### src/rtl/cdb_pkg.sv
// Shared definitions for the common data bus (CDB) arbiter.
// Contents:
//   - CDB word field positions
//   - the no-write destination code
//   - the buffered result entry type
//   - a helper that builds a broadcast word
package cdb_pkg;

    localparam int DATA_W     = 10;
    localparam int TAG_W      = 2;
    localparam int CDB_W      = 16;

    localparam int R0_BIT     = 15;
    localparam int R1_BIT     = 14;
    localparam int R2_BIT     = 13;
    localparam int RS_POS_MSB = 12;
    localparam int RS_POS_LSB = 11;
    localparam int ALU_ID_BIT = 10;
    localparam int DATA_MSB   = 9;

    localparam logic [1:0] DEST_NONE = 2'd3;

    typedef struct packed {
        logic [1:0]        dest;
        logic [TAG_W-1:0]  rs_pos;
        logic [DATA_W-1:0] data;
    } cdb_entry_t;

    localparam int ENTRY_W = $bits(cdb_entry_t);

    // Builds a CDB word. The top bits are the register write enables,
    // one-hot in dest; DEST_NONE gives no write enable at all.
    function automatic logic [CDB_W-1:0] cdb_word(input cdb_entry_t e, input logic alu_id);
        logic [CDB_W-1:0] w;
        w = '0;
        w[R0_BIT]                  = (e.dest == 2'd0);
        w[R1_BIT]                  = (e.dest == 2'd1);
        w[R2_BIT]                  = (e.dest == 2'd2);
        w[RS_POS_MSB:RS_POS_LSB]   = e.rs_pos;
        w[ALU_ID_BIT]              = alu_id;
        w[DATA_MSB:0]              = e.data;
        return w;
    endfunction

endpackage

### src/rtl/cdb_result_fifo.sv
// Per-ALU result buffer.
// Ports:
//   clock, reset (async, active-low), flush (sync clear)
//   push/din  - write an entry; ignored while full
//   pop/dout  - dout is the head entry; pop removes it; ignored while empty
//   full, empty, count - occupancy, all from registered state
module cdb_result_fifo #(
    parameter  int DEPTH = 2,
    parameter  int W     = 14,
    localparam int CW    = $clog2(DEPTH + 1),
    localparam int PW    = (DEPTH > 1) ? $clog2(DEPTH) : 1
) (
    input  logic          clock,
    input  logic          reset,
    input  logic          flush,
    input  logic          push,
    input  logic [W-1:0]  din,
    input  logic          pop,
    output logic [W-1:0]  dout,
    output logic          full,
    output logic          empty,
    output logic [CW-1:0] count
);

    logic [W-1:0]  mem_q [DEPTH];
    logic [W-1:0]  mem_d [DEPTH];
    logic [PW-1:0] wr_ptr_q, wr_ptr_d;
    logic [PW-1:0] rd_ptr_q, rd_ptr_d;
    logic [CW-1:0] count_q, count_d;
    logic          push_ok, pop_ok;

    function automatic logic [PW-1:0] ptr_inc(input logic [PW-1:0] p);
        return (p == PW'(DEPTH - 1)) ? '0 : p + 1'b1;
    endfunction

    assign full    = (count_q == CW'(DEPTH));
    assign empty   = (count_q == '0);
    assign count   = count_q;
    assign dout    = mem_q[rd_ptr_q];
    // A full buffer refuses a push even when the head pops on the same edge.
    assign push_ok = push & ~full;
    assign pop_ok  = pop & ~empty;

    always_comb begin
        mem_d    = mem_q;
        wr_ptr_d = wr_ptr_q;
        rd_ptr_d = rd_ptr_q;
        count_d  = count_q;
        if (flush) begin
            wr_ptr_d = '0;
            rd_ptr_d = '0;
            count_d  = '0;
        end else begin
            if (push_ok) begin
                mem_d[wr_ptr_q] = din;
                wr_ptr_d        = ptr_inc(wr_ptr_q);
            end
            if (pop_ok)
                rd_ptr_d = ptr_inc(rd_ptr_q);
            case ({push_ok, pop_ok})
                2'b10:   count_d = count_q + 1'b1;
                2'b01:   count_d = count_q - 1'b1;
                default: count_d = count_q;
            endcase
        end
    end

    always_ff @(posedge clock or negedge reset) begin
        if (!reset) begin
            for (int i = 0; i < DEPTH; i++) mem_q[i] <= '0;
            wr_ptr_q <= '0;
            rd_ptr_q <= '0;
            count_q  <= '0;
        end else begin
            mem_q    <= mem_d;
            wr_ptr_q <= wr_ptr_d;
            rd_ptr_q <= rd_ptr_d;
            count_q  <= count_d;
        end
    end

endmodule

### src/rtl/cdb_arbiter.sv
// Collects results from two ALUs into per-ALU buffers and broadcasts one per
// cycle on the registered 16-bit CDB, round-robin between the ALUs.
// Ports:
//   clock, reset (async, active-low), flush (sync clear of buffers and CDB)
//   aluN_valid/aluN_ready - result handshake, N = 0,1
//   aluN_dest/rs_pos/data - result payload
//   cdb, cdb_valid        - registered broadcast word and its qualifier
module cdb_arbiter
    import cdb_pkg::*;
#(
    parameter int DATA_W     = cdb_pkg::DATA_W,
    parameter int TAG_W      = cdb_pkg::TAG_W,
    parameter int FIFO_DEPTH = 2
) (
    input  logic              clock,
    input  logic              reset,
    input  logic              flush,
    input  logic              alu0_valid,
    output logic              alu0_ready,
    input  logic [1:0]        alu0_dest,
    input  logic [TAG_W-1:0]  alu0_rs_pos,
    input  logic [DATA_W-1:0] alu0_data,
    input  logic              alu1_valid,
    output logic              alu1_ready,
    input  logic [1:0]        alu1_dest,
    input  logic [TAG_W-1:0]  alu1_rs_pos,
    input  logic [DATA_W-1:0] alu1_data,
    output logic [CDB_W-1:0]  cdb,
    output logic              cdb_valid
);

    localparam int CNT_W = $clog2(FIFO_DEPTH + 1);

    cdb_entry_t       head [2];
    cdb_entry_t       din  [2];
    logic [1:0]       push, pop, full, empty;
    logic [CNT_W-1:0] count [2];

    logic             rr_q, rr_d;
    logic [CDB_W-1:0] cdb_q, cdb_d;
    logic             cdb_valid_q, cdb_valid_d;
    logic             grant_valid, grant_id;

    assign din[0] = '{dest: alu0_dest, rs_pos: alu0_rs_pos, data: alu0_data};
    assign din[1] = '{dest: alu1_dest, rs_pos: alu1_rs_pos, data: alu1_data};

    assign alu0_ready = (count[0] < CNT_W'(FIFO_DEPTH));
    assign alu1_ready = (count[1] < CNT_W'(FIFO_DEPTH));

    // flush wins over a simultaneous result: it is dropped, not buffered.
    assign push[0] = alu0_valid & ~full[0] & ~flush;
    assign push[1] = alu1_valid & ~full[1] & ~flush;

    for (genvar k = 0; k < 2; k++) begin : g_buf
        cdb_result_fifo #(.DEPTH(FIFO_DEPTH), .W(ENTRY_W)) u_fifo (
            .clock (clock),
            .reset (reset),
            .flush (flush),
            .push  (push[k]),
            .din   (din[k]),
            .pop   (pop[k]),
            .dout  (head[k]),
            .full  (full[k]),
            .empty (empty[k]),
            .count (count[k])
        );
    end

    // Round-robin only matters when both heads are present.
    assign grant_valid = ~empty[0] | ~empty[1];
    assign grant_id    = (~empty[0] & ~empty[1]) ? rr_q : empty[0];
    assign pop[0]      = grant_valid & ~grant_id & ~flush;
    assign pop[1]      = grant_valid &  grant_id & ~flush;

    always_comb begin
        cdb_d       = '0;
        cdb_valid_d = 1'b0;
        rr_d        = rr_q;
        if (flush) begin
            rr_d = 1'b0;
        end else if (grant_valid) begin
            cdb_d       = cdb_word(head[grant_id], grant_id);
            cdb_valid_d = 1'b1;
            rr_d        = ~grant_id;
        end
    end

    // The CDB word is rebuilt every cycle, so write enables last exactly one cycle.
    always_ff @(posedge clock or negedge reset) begin
        if (!reset) begin
            cdb_q       <= '0;
            cdb_valid_q <= 1'b0;
            rr_q        <= 1'b0;
        end else begin
            cdb_q       <= cdb_d;
            cdb_valid_q <= cdb_valid_d;
            rr_q        <= rr_d;
        end
    end

    assign cdb       = cdb_q;
    assign cdb_valid = cdb_valid_q;

endmodule

### config.mk
export PLATFORM = ihp-sg13g2
export DESIGN_NAME = cdb_arbiter
export DESIGN_NICKNAME = d
export VERILOG_FILES = /design/src/rtl/cdb_pkg.sv /design/src/rtl/cdb_result_fifo.sv /design/src/rtl/cdb_arbiter.sv
export SDC_FILE = /design/constraint.sdc
export NUM_CORES = 1
export LEC_CHECK = 0
export BUFFER_PORTS_ARGS = -buffer_cell sg13g2_buf_2
export CORE_MARGIN = 22
export CORE_UTILIZATION = 52
export CTS_CLUSTER_SIZE = 4
export DETAILED_ROUTE_END_ITERATION = 7
export PLACE_DENSITY = 0.75
export SKIP_LAST_GASP = 1
export SLEW_MARGIN = 20
export SYNTH_ARGS = -nofsm -noshare
export SYNTH_HDL_FRONTEND = slang
export SYNTH_SLANG_ARGS = --single-unit
### constraint.sdc
create_clock -name clock -period 1.14 [get_ports clock]
set_input_delay 0.114 -clock clock [delete_from_list [all_inputs] [get_ports clock]]
set_output_delay 0.114 -clock clock [all_outputs]
set_load 0.05 [all_outputs]
-- Word level (Yosys, flattened, before mapping)
Cells that the tools add are included.
- register bits: 82
- latch bits: 0
- memory bits (writable): 0
- memory bits (read-only): 0
- bits of input ports: 33
- output and inout port bits: 19
- word-level logic and storage cells: 115
- memories: 0
- add/subtract/negate cells: 8
- multipliers: 0
- div/mod/pow operators: 0
- order comparisons: 9
- eq/ne operators: 8
- shift-type cells: 0
- mux-type cells: 38
- bitwise logic cells: 25
- reduce and logical (&&, ||, !) cells: 14
- operators by type and width (cell ; count):
    14-bit two-way mux ; 11
    28-bit bitwise mux ; 2
    16-bit two-way mux ; 2
    14-bit demux with 1-bit select ; 2
    1-bit two-way mux ; 17
    1-bit AND ; 13
    2-bit equality test (second input constant) ; 5
    2-bit >= comparator (second input constant) ; 5
    1-bit inverter with 2-bit output ; 5
    2-bit nonzero test ; 5
    2-bit one-hot mux with 2 select lines ; 2
    2-bit by 1-bit equality test with 1-bit output (second input constant) ; 3
    2-bit logical NOT ; 3
    1-bit inverter ; 6
    3-bit nonzero test ; 2
    1-bit adder (second input constant) ; 4
    2-bit by 1-bit adder with 2-bit output (second input constant) ; 2
    2-bit by 1-bit less-than comparator with 1-bit output (second input constant) ; 2
    2-bit less-than comparator (second input constant) ; 2
    2-bit two-way mux ; 2
    2-bit AND reduction ; 2
    2-bit by 1-bit subtractor with 2-bit output (second input constant) ; 2
    1-bit logical AND ; 2
    1-bit OR ; 1

-- Longest topological paths before layout
Gate-level depths: netlist (run 1).
- depth after elaboration: 11
- mapped depth: 6
- mapped depth without buffers: 4

-- By module
Synthesis (run 1) repeated with hierarchy kept, for this count alone.
- cell total of the unflattened synthesis: 296
- area, all modules: 6927.4 sq um
- by module, submodules not included (module ; times used ; cells each ; area an instance (sq um) ; seq. area each (sq um)):
    cdb_result_fifo ; 2 ; 103 ; 2649.0 ; 1567.6
    cdb_arbiter ; 1 ; 90 ; 1629.3 ; 881.8

-- Least setup slack after synthesis (run 1)
OpenSTA, ideal clock, no wires.
- path type: flip-flop to flip-flop
- start: register g_buf[0].u_fifo.count_q[1]
- end: register g_buf[0].u_fifo.mem_q[10] in the netlist's numbering
- setup time: 0.122 ns
- arrival time: 0.964 ns
- data required time: 1.018 ns
- slack: 0.054 ns
- stages on the path, launching flop included: 7
- path buffers: 2
- clock period less this slack: 1.086 ns
- cell sequence: dfrbpq_1 > inv_2 > o21ai_1 > nand3b_1 > buf_2 > buf_8 > mux2_1
- longest elaborated chain between the ends: 6
- RTL lines (item ; RTL line ; text):
    start, declared ; cdb_result_fifo.sv:29 ; logic [CW-1:0] count_q, count_d;
    start signal, assigned ; cdb_result_fifo.sv:78 ; count_q <= count_d;
    2-bit equality test (*) ; cdb_result_fifo.sv:36 ; assign full = (count_q == CW'(DEPTH));
    1-bit inverter (*) ; cdb_result_fifo.sv:41, cdb_arbiter.sv:51 ;
    1-bit AND (2 in series) ; cdb_arbiter.sv:51 ; assign push[0] = alu0_valid & ~full[0] & ~flush;
    1-bit AND (*) ; cdb_result_fifo.sv:41 ; assign push_ok = push & ~full;
    2-bit AND reduction (no line) (*) ; - ;
    end signal, assigned ; cdb_result_fifo.sv:75 ; mem_q <= mem_d;
    end, declared ; cdb_result_fifo.sv:25 ; logic [W-1:0] mem_q [DEPTH];
Every way passes the cells marked *; elsewhere a longest branch is shown, timed or not.
A chain may end at the register's enable or synchronous reset.

-- Worst setup path after layout (run 1)
- start: register g_buf[0].u_fifo.count_q[1]
- end: register cdb_q[7], in the netlist cdb[7]
- longest elaborated chain between the ends: 10
- elaborated cells on any way between the ends: 11
- those cells by class: mux: 6; bitwise: 4; reduce/logical: 1
- RTL lines (item ; RTL line ; text):
    2-bit logical NOT (*) ; cdb_result_fifo.sv:37 ; assign empty = (count_q == '0);
    1-bit inverter ; cdb_arbiter.sv:70, cdb_arbiter.sv:71 ;
    1-bit AND ; cdb_arbiter.sv:71 ; assign grant_id = (~empty[0] & ~empty[1]) ? rr_q : empty[0];
    1-bit two-way mux ; cdb_arbiter.sv:71 ;
    1-bit inverter with 2-bit output (implied by the code) ; cdb_arbiter.sv:82 ; cdb_d = cdb_word(head[grant_id], grant_id);
    14-bit two-way mux (implied by the code) (3 in series) ; cdb_arbiter.sv:82 ;
    16-bit two-way mux (*) ; cdb_arbiter.sv:81 ; end else if (grant_valid) begin
    16-bit two-way mux (*) ; cdb_arbiter.sv:79 ; if (flush) begin
    via cdb_d[7] ; cdb_arbiter.sv:40 ; logic [CDB_W-1:0] cdb_q, cdb_d;
    end signal, assigned ; cdb_arbiter.sv:91 ; cdb_q <= '0;
    end signal, assigned ; cdb_arbiter.sv:95 ; cdb_q <= cdb_d;
    end, declared ; cdb_arbiter.sv:40 ;
Mark *: on every way through the listed nets, which the timed path passes. The rest lies on a longest branch. The select of a mux whose other input is x is not followed.

==> results of run 1 <==
-- routing by layer --
metal | vias up | wire length, um | track usage (%)
Metal1 | 1328 | - | -
Metal2 | 1099 | 5890 | 16.1
Metal5 | - | 0 | 0
Metal4 | 0 | 235 | 0.0378
Metal3 | 52 | 4750 | 9.71
-- area by class of cell --
type	count	area share, %
clock buffers	17	4.70
inverters	7	0.479
flip-flops and latches	82	48.2
repair buffers	129	16.9
clock inverters	14	0.914
multi-input cells	179	28.8
-- cells by family (layout without fill, tap and decap cells) --
group | count (synthesis) | in the layout
mux | 84 | 84
simple gates | 73 | 73
xor+xnor | 5 | 5
compound gates | 17 | 17
flops | 82 | 82
buf+inv | 23 | 167
-- sequential cells by signal, summed over array words and instances (netlist names) --
| register | cells |
|---|---|
| cdb_valid | 1 |
| g_buf.u_fifo.mem_q | 56 |
| g_buf.u_fifo.wr_ptr_q | 2 |
| cdb | 16 |
| g_buf.u_fifo.count | 4 |
| rr_q | 1 |
| g_buf.u_fifo.rd_ptr_q | 2 |
-- power by group through the flow --
stage / clock (mW) / combinational, mW / sequential (mW)
after floorplan: 0 / 1.30 / 5.37
after global placement: 0 / 1.91 / 5.21
after detailed placement: 0 / 1.95 / 5.22
after CTS: 1.88 / 2.03 / 5.19
after global routing: 1.99 / 2.17 / 5.24
final: 1.85 / 2.01 / 5.18
-- per-stage QoR --
stage | setup WS, ns | std cells | hold WS [ns] | utilization [%] | area [um2]
6_report | 0.0549 | 428 | 0.0398 | 67.2 | 8340
3_5_place_dp | 0.0573 | 365 | 0.309 | 59.3 | 7370
3_3_place_gp | 0.0987 | 364 | 0.308 | 59.3 | 7360
2_1_floorplan | 0.0542 | 284 | 0.211 | - | 6690
5_1_grt | 0.00586 | 428 | 0.0298 | 67.2 | 8340
4_1_cts | 0.0329 | 425 | 0.0383 | 66.9 | 8310
-- synthesized netlist by cell type, drive strengths merged --
cell and count:
nor2 34, xnor2 2, o21ai 5, nor2b 6, xor2 3, nor3 16, nand2 2, mux2 84
or2 2, buf 16, inv 7, and2 1, nor4 1, dfrbpq 82, a21oi 11, or3 1
nand3 5, a21o 1, nand3b 3, nand2b 2
-- worst max-delay path, cell delays in order, from the launching register on --
cell and delay (ns):
dfrbpq_1 0.18, buf_1 0.09, nor2_2 0.15, nand2b_2 0.19
buf_2 0.14, nor2_1 0.05, nor3_1 0.13
-- worst min path at each step --
stage                                           from                                     to
2_1_floorplan                                  reset                       cdb[0]$_DFF_PN0_
3_3_place_gp   g_buf[0].u_fifo.mem_q[20]$_DFFE_PN0P_  g_buf[0].u_fifo.mem_q[20]$_DFFE_PN0P_
3_5_place_dp   g_buf[1].u_fifo.mem_q[27]$_DFFE_PN0P_  g_buf[1].u_fifo.mem_q[27]$_DFFE_PN0P_
4_1_cts                                        reset  g_buf[0].u_fifo.mem_q[14]$_DFFE_PN0P_
5_1_grt                                        reset  g_buf[0].u_fifo.mem_q[14]$_DFFE_PN0P_
6_report                                       reset  g_buf[0].u_fifo.mem_q[14]$_DFFE_PN0P_
-- repair_timing --
action | in CTS | in global routing
endpoints found under the setup margin | 0 | 10
endpoints found under the hold margin | 59 | 0
hold buffers | 29 | 0
setup buffers | 0 | 3
==> impl_metrics.csv, run 1 <==
group,metric,value,unit
clock_network,cts_resized,0,
floorplanning,dieHeight,157,um
final_layout,diodes,0,
route,dr.pass1.iters,4,
timing,fmax,922,MHz
synth,synth_fp_nets,317,
synth,synth_warnings,1,
place,port_buffers,51,
clock_network,cts_inserted_buffers,17,
clock_network,cts_tree,"built",
global_routing,overflow,0,
clock_network,h-tree-depth,4,
timing,period_share,95.2,%
floorplanning,tap_cells,0,
final_layout,final_cell_mix,"mux2_1, dfrbpq_1, buf_2",
clock_network,clk_latency,0.34,ns
route,num_vias,2479,
floorplanning,core,0.0124,mm2
synth,synthTopCellsByArea,"dfrbpq_1, mux2_1, nor2_1, buf_8, nor3_1",
clock_network,cts_sinks,82,
min_path,hold_class,"in2async",
timing,skew,0.00257,ns
synth,synthSimpleGateAreaFrac,9.66,%
power_and_ir_drop,p_leak,323,nW
final_layout,drive_above_1_share,21.7,%
worst_setup_path,crit_arrival,1.28,ns
floorplanning,die_area,0.0248,mm2
synth,synth.distinct_cells,27,
clock_network,cts-root-buf,"buf_4",
timing,tns,0,ns
flow_run,cap_viol_max_count,0,
floorplanning,die_x,157,um
route,viasPerCell,5.79,
synth,synth_cells,284,
timing,layout_min_cycle_time,1.09,ns
place,hpwl,8.18,mm
global_routing,antenna_found_initial,0,
worst_setup_path,crit_end,"cdb[7]$_DFF_PN0_",
power_and_ir_drop,p_per_area,1080,mW/mm2
power_and_ir_drop,p_sw,2.01,mW
run_status,violations,"fanout limit",
final_layout,multiInputGateArea,0.00240,mm2
place,routabilityCongestion,0.506,
floorplanning,start_util,53.9,%
worst_setup_path,r2r_cells,6,
clock_network,clk_path_buf_depth,2,
floorplanning,io_pins,52,
clock_network,path_clk_slew,0.03,ns
timing,hold_viol_final,0,
synth,syn_area,0.00669,mm2
synth,ys_seq_area_share,60.1,%
power_and_ir_drop,p_int,7.03,mW
worst_setup_path,critical_path.startpoint,"g_buf[0].u_fifo.count[1]$_DFFE_PN0P_",
global_routing,grt_use_total,6.26,%
synth,synth_top_area_cell,"dfrbpq_1",
run_status,status,"finished with violations",
final_layout,fin_nets,449,
worst_setup_path,rr_endpoint,"cdb[7]$_DFF_PN0_",
final_layout,regArea,0.00402,mm2
floorplanning,std_cell_rows,29,
final_layout,syn_to_final_growth,24.7,%
worst_setup_path,worstPathRequired,1.33,ns
power_and_ir_drop,peakVddDrop,17700,uV
worst_setup_path,reg2reg_slack,0.05,ns
synth,muxShareOfSynthArea,22.8,%
synth,ys_ff_latch,82,
timing,setup_viol_count_final,0,
power_and_ir_drop,sw_frac_of_total,22.2,%
power_and_ir_drop,fin_total_pwr,9.03,mW
global_routing,grt_start_max_net_pins,17,
worst_setup_path,cp-start-kind,"register",
worst_setup_path,crit_type,"reg2reg",
power_and_ir_drop,clock_power_share,20.4,%
global_routing,grt_pass1_wl,16.9,mm
route,drc,0,
worst_setup_path,reg2reg_from,"g_buf[0].u_fifo.count[1]$_DFFE_PN0P_",
power_and_ir_drop,power_frac_comb,22.2,%
worst_setup_path,end_kind,"register",
synth,yosysTopAreaCellShare,60.1,%
worst_setup_path,crit_fanout,8,
route,ant_nets,0,
final_layout,final_common_cell,"mux2_1",
synth,synth-xor-area-share,1.09,%
final_layout,nFillCells,551,
synth,synth_area_per_cell,23.5,um2
synth,synth_comb_area_leader,"multiplexers",
timing,tightest_slew,0.225,ns
global_routing,grt_pass1_vias,2738,
timing,drv_fanout,1,
timing,slew_viol_final,0,
synth,synth_compound_area_share,2.36,%
timing,rsz0062_at_grt,"no",
timing,relSlewSlack,91.0,%
route,wl,10.9,mm
route,drt_iter0_markers,72,
route,wl_per_cell,25.4,um
power_and_ir_drop,power_frac_seq,57.3,%
(Power assumes the default switching activity.)
==> inputs of run 2 (changes only) <==
--- a/config.mk
+++ b/config.mk
@@ -6,12 +6,12 @@
 export NUM_CORES = 1
 export LEC_CHECK = 0
 export BUFFER_PORTS_ARGS = -buffer_cell sg13g2_buf_2
+export CORE_ASPECT_RATIO = 0.75
 export CORE_MARGIN = 22
-export CORE_UTILIZATION = 52
+export CORE_UTILIZATION = 57
 export CTS_CLUSTER_SIZE = 4
 export DETAILED_ROUTE_END_ITERATION = 7
-export PLACE_DENSITY = 0.75
-export SKIP_LAST_GASP = 1
+export PLACE_DENSITY = 0.82
 export SLEW_MARGIN = 20
 export SYNTH_ARGS = -nofsm -noshare
 export SYNTH_HDL_FRONTEND = slang
==> run 2 against run 1 <==
  * Design area is 0.74% lower
  * Die area down 6.0%
  * Register-to-register slack hardly changed
  * Non-clock buffer count is 2 lower
  * Highest routed layer unchanged
  * The run still ends with fanout limit unresolved
  * Largest power group unchanged
  * Critical endpoint is now g_buf[1].u_fifo.mem_q[6]$_DFFE_PN0P_
  * Combinational power grew 3%
==> impl_metrics.csv, run 2 (same netlist as run 1, synthesis figures left out) <==
group,metric,value,unit
run_status,status,"finished with violations",
run_status,violations,"fanout limit",
route,num_vias,2493,
place,numPlacedInstances,359,
route,dr.pass1.iters,4,
final_layout,nFillCells,475,
floorplanning,die_x,169,um
global_routing,overflow,0,
floorplanning,std_cell_rows,24,
global_routing,grt_start_max_net_pins,17,
clock_network,cts_inserted_buffers,17,
worst_setup_path,crit_type,"reg2reg",
worst_setup_path,crit_arrival,1.29,ns
clock_network,cts-root-buf,"buf_4",
final_layout,diodes,0,
timing,relSlewSlack,90.2,%
timing,tightest_slew,0.245,ns
global_routing,grt_pass1_vias,2773,
global_routing,antenna_found_initial,0,
final_layout,final_common_cell,"mux2_1",
route,ant_nets,0,
place,port_buffers,51,
route,wl_per_cell,26.7,um
floorplanning,tap_cells,0,
worst_setup_path,worstPathRequired,1.35,ns
final_layout,syn_to_final_growth,23.8,%
route,drt_iter0_markers,110,
final_layout,drive_above_1_share,20.2,%
min_path,hold_class,"in2reg",
route,drc,0,
worst_setup_path,cp-start-kind,"register",
timing,layout_min_cycle_time,1.08,ns
global_routing,grt_pass1_wl,17.8,mm
clock_network,cts_sinks,82,
floorplanning,die_area,0.0233,mm2
final_layout,utilization,73.1,%
floorplanning,dieHeight,138,um
final_layout,largest_reg_flops,56,
floorplanning,start_util,59.1,%
final_layout,layoutNonFillerInstCount,426,
place,routabilityCongestion,0.490,
timing,period_share,94.3,%
route,viasPerCell,5.85,
final_layout,max_flop_register,"g_buf.u_fifo.mem_q",
final_layout,final_cell_mix,"mux2_1, dfrbpq_1, buf_2",
power_and_ir_drop,peakVddDrop,14900,uV
timing,slew_viol_final,0,
timing,hold_viol_final,0,
clock_network,path_clk_slew,0.04,ns
floorplanning,io_pins,52,
power_and_ir_drop,p_leak,256,nW
clock_network,clk_latency,0.33,ns
worst_setup_path,crit_fanout,8,
global_routing,grt_use_total,6.78,%
clock_network,h-tree-depth,4,
final_layout,fin_nets,447,
route,wl,11.4,mm
floorplanning,core,0.0113,mm2
clock_network,clk_path_buf_depth,2,
worst_setup_path,end_kind,"register",
power_and_ir_drop,p_per_area,1100,mW/mm2
timing,setup_viol_count_final,0,
clock_network,cts_tree,"built",
timing,drv_fanout,1,
flow_run,cap_viol_max_count,0,
timing,fmax,930,MHz
place,hpwl,8.36,mm
timing,skew,0.00304,ns
## run 2: cell types whose count changed in the layout (fill, tap and decap cells not counted)
cell,change
buf_4,-1
buf_1,+5
buf_2,-4
buf_8,-2
## run 2: metrics by stage
stage          worst slack [ns]  total power [mW]  hold slack, ns  instance area, um2  setup TNS (ns)
2_1_floorplan            0.0542              6.67           0.211                6690               0
3_3_place_gp             0.0761              7.15           0.308                7280               0
3_5_place_dp             0.0531              7.21           0.310                7280               0
4_1_cts                  0.0240              9.12          0.0473                8220               0
5_1_grt                -0.00471              9.47          0.0525                8280        -0.00471
6_report                 0.0645              9.11          0.0625                8280               0
## run 2: path summary, 6_finish.rpt
kind / cells past startpoint / slack (ns) / to / start
min in group asynchronous: 2 / 0.13 / g_buf[1].u_fifo.mem_q[2]$_DFFE_PN0P_ / reset
max in group asynchronous: 3 / 0.70 / g_buf[1].u_fifo.mem_q[0]$_DFFE_PN0P_ / reset
max reg2reg: 5 / 0.06 / g_buf[1].u_fifo.mem_q[6]$_DFFE_PN0P_ / g_buf[1].u_fifo.count[0]$_DFFE_PN0P_
min reg2reg: 1 / 0.32 / g_buf[0].u_fifo.mem_q[17]$_DFFE_PN0P_ / g_buf[0].u_fifo.mem_q[17]$_DFFE_PN0P_
min: 3 / 0.06 / g_buf[1].u_fifo.count[0]$_DFFE_PN0P_ / alu1_valid
max: 5 / 0.06 / g_buf[1].u_fifo.mem_q[6]$_DFFE_PN0P_ / g_buf[1].u_fifo.count[0]$_DFFE_PN0P_
## run 2: final cells by class
type,count,area (um2),area share (%)
multi-input combinational,179,2400,29.0
timing repair buffer,127,1350,16.3
clock inverter,14,76.2,0.921
clock buffer,17,392,4.73
inverter,7,39.9,0.482
sequential,82,4020,48.5
## run 2: what timing repair did
item | CTS | global route
hold buffers | 29 | 0
setup buffers | 0 | 7
setup endpoints to repair | 0 | 31
hold endpoints to repair | 60 | 0
resized for setup | 0 | 2
## run 2: critical path: stages, from the launching register on
cell and delay (ns):
dfrbpq_1 0.22, nor2b_1 0.06, nand2b_2 0.13, nand3b_1 0.18, buf_2 0.19, mux2_1 0.16
## run 2: power by group
group          switching (mW)  internal [mW]
clock                   0.752           1.09
sequential              0.287           4.90
combinational            1.01           1.07
## run 2: routing by layer
| layer | routed length (um) | global-route usage (%) | vias to the layer above |
|---|---|---|---|
| Metal1 | - | - | 1319 |
| Metal2 | 6000 | 16.0 | 1146 |
| Metal3 | 5260 | 11.6 | 28 |
| Metal4 | 107 | 0 | 0 |
| Metal5 | 0 | 0 | - |
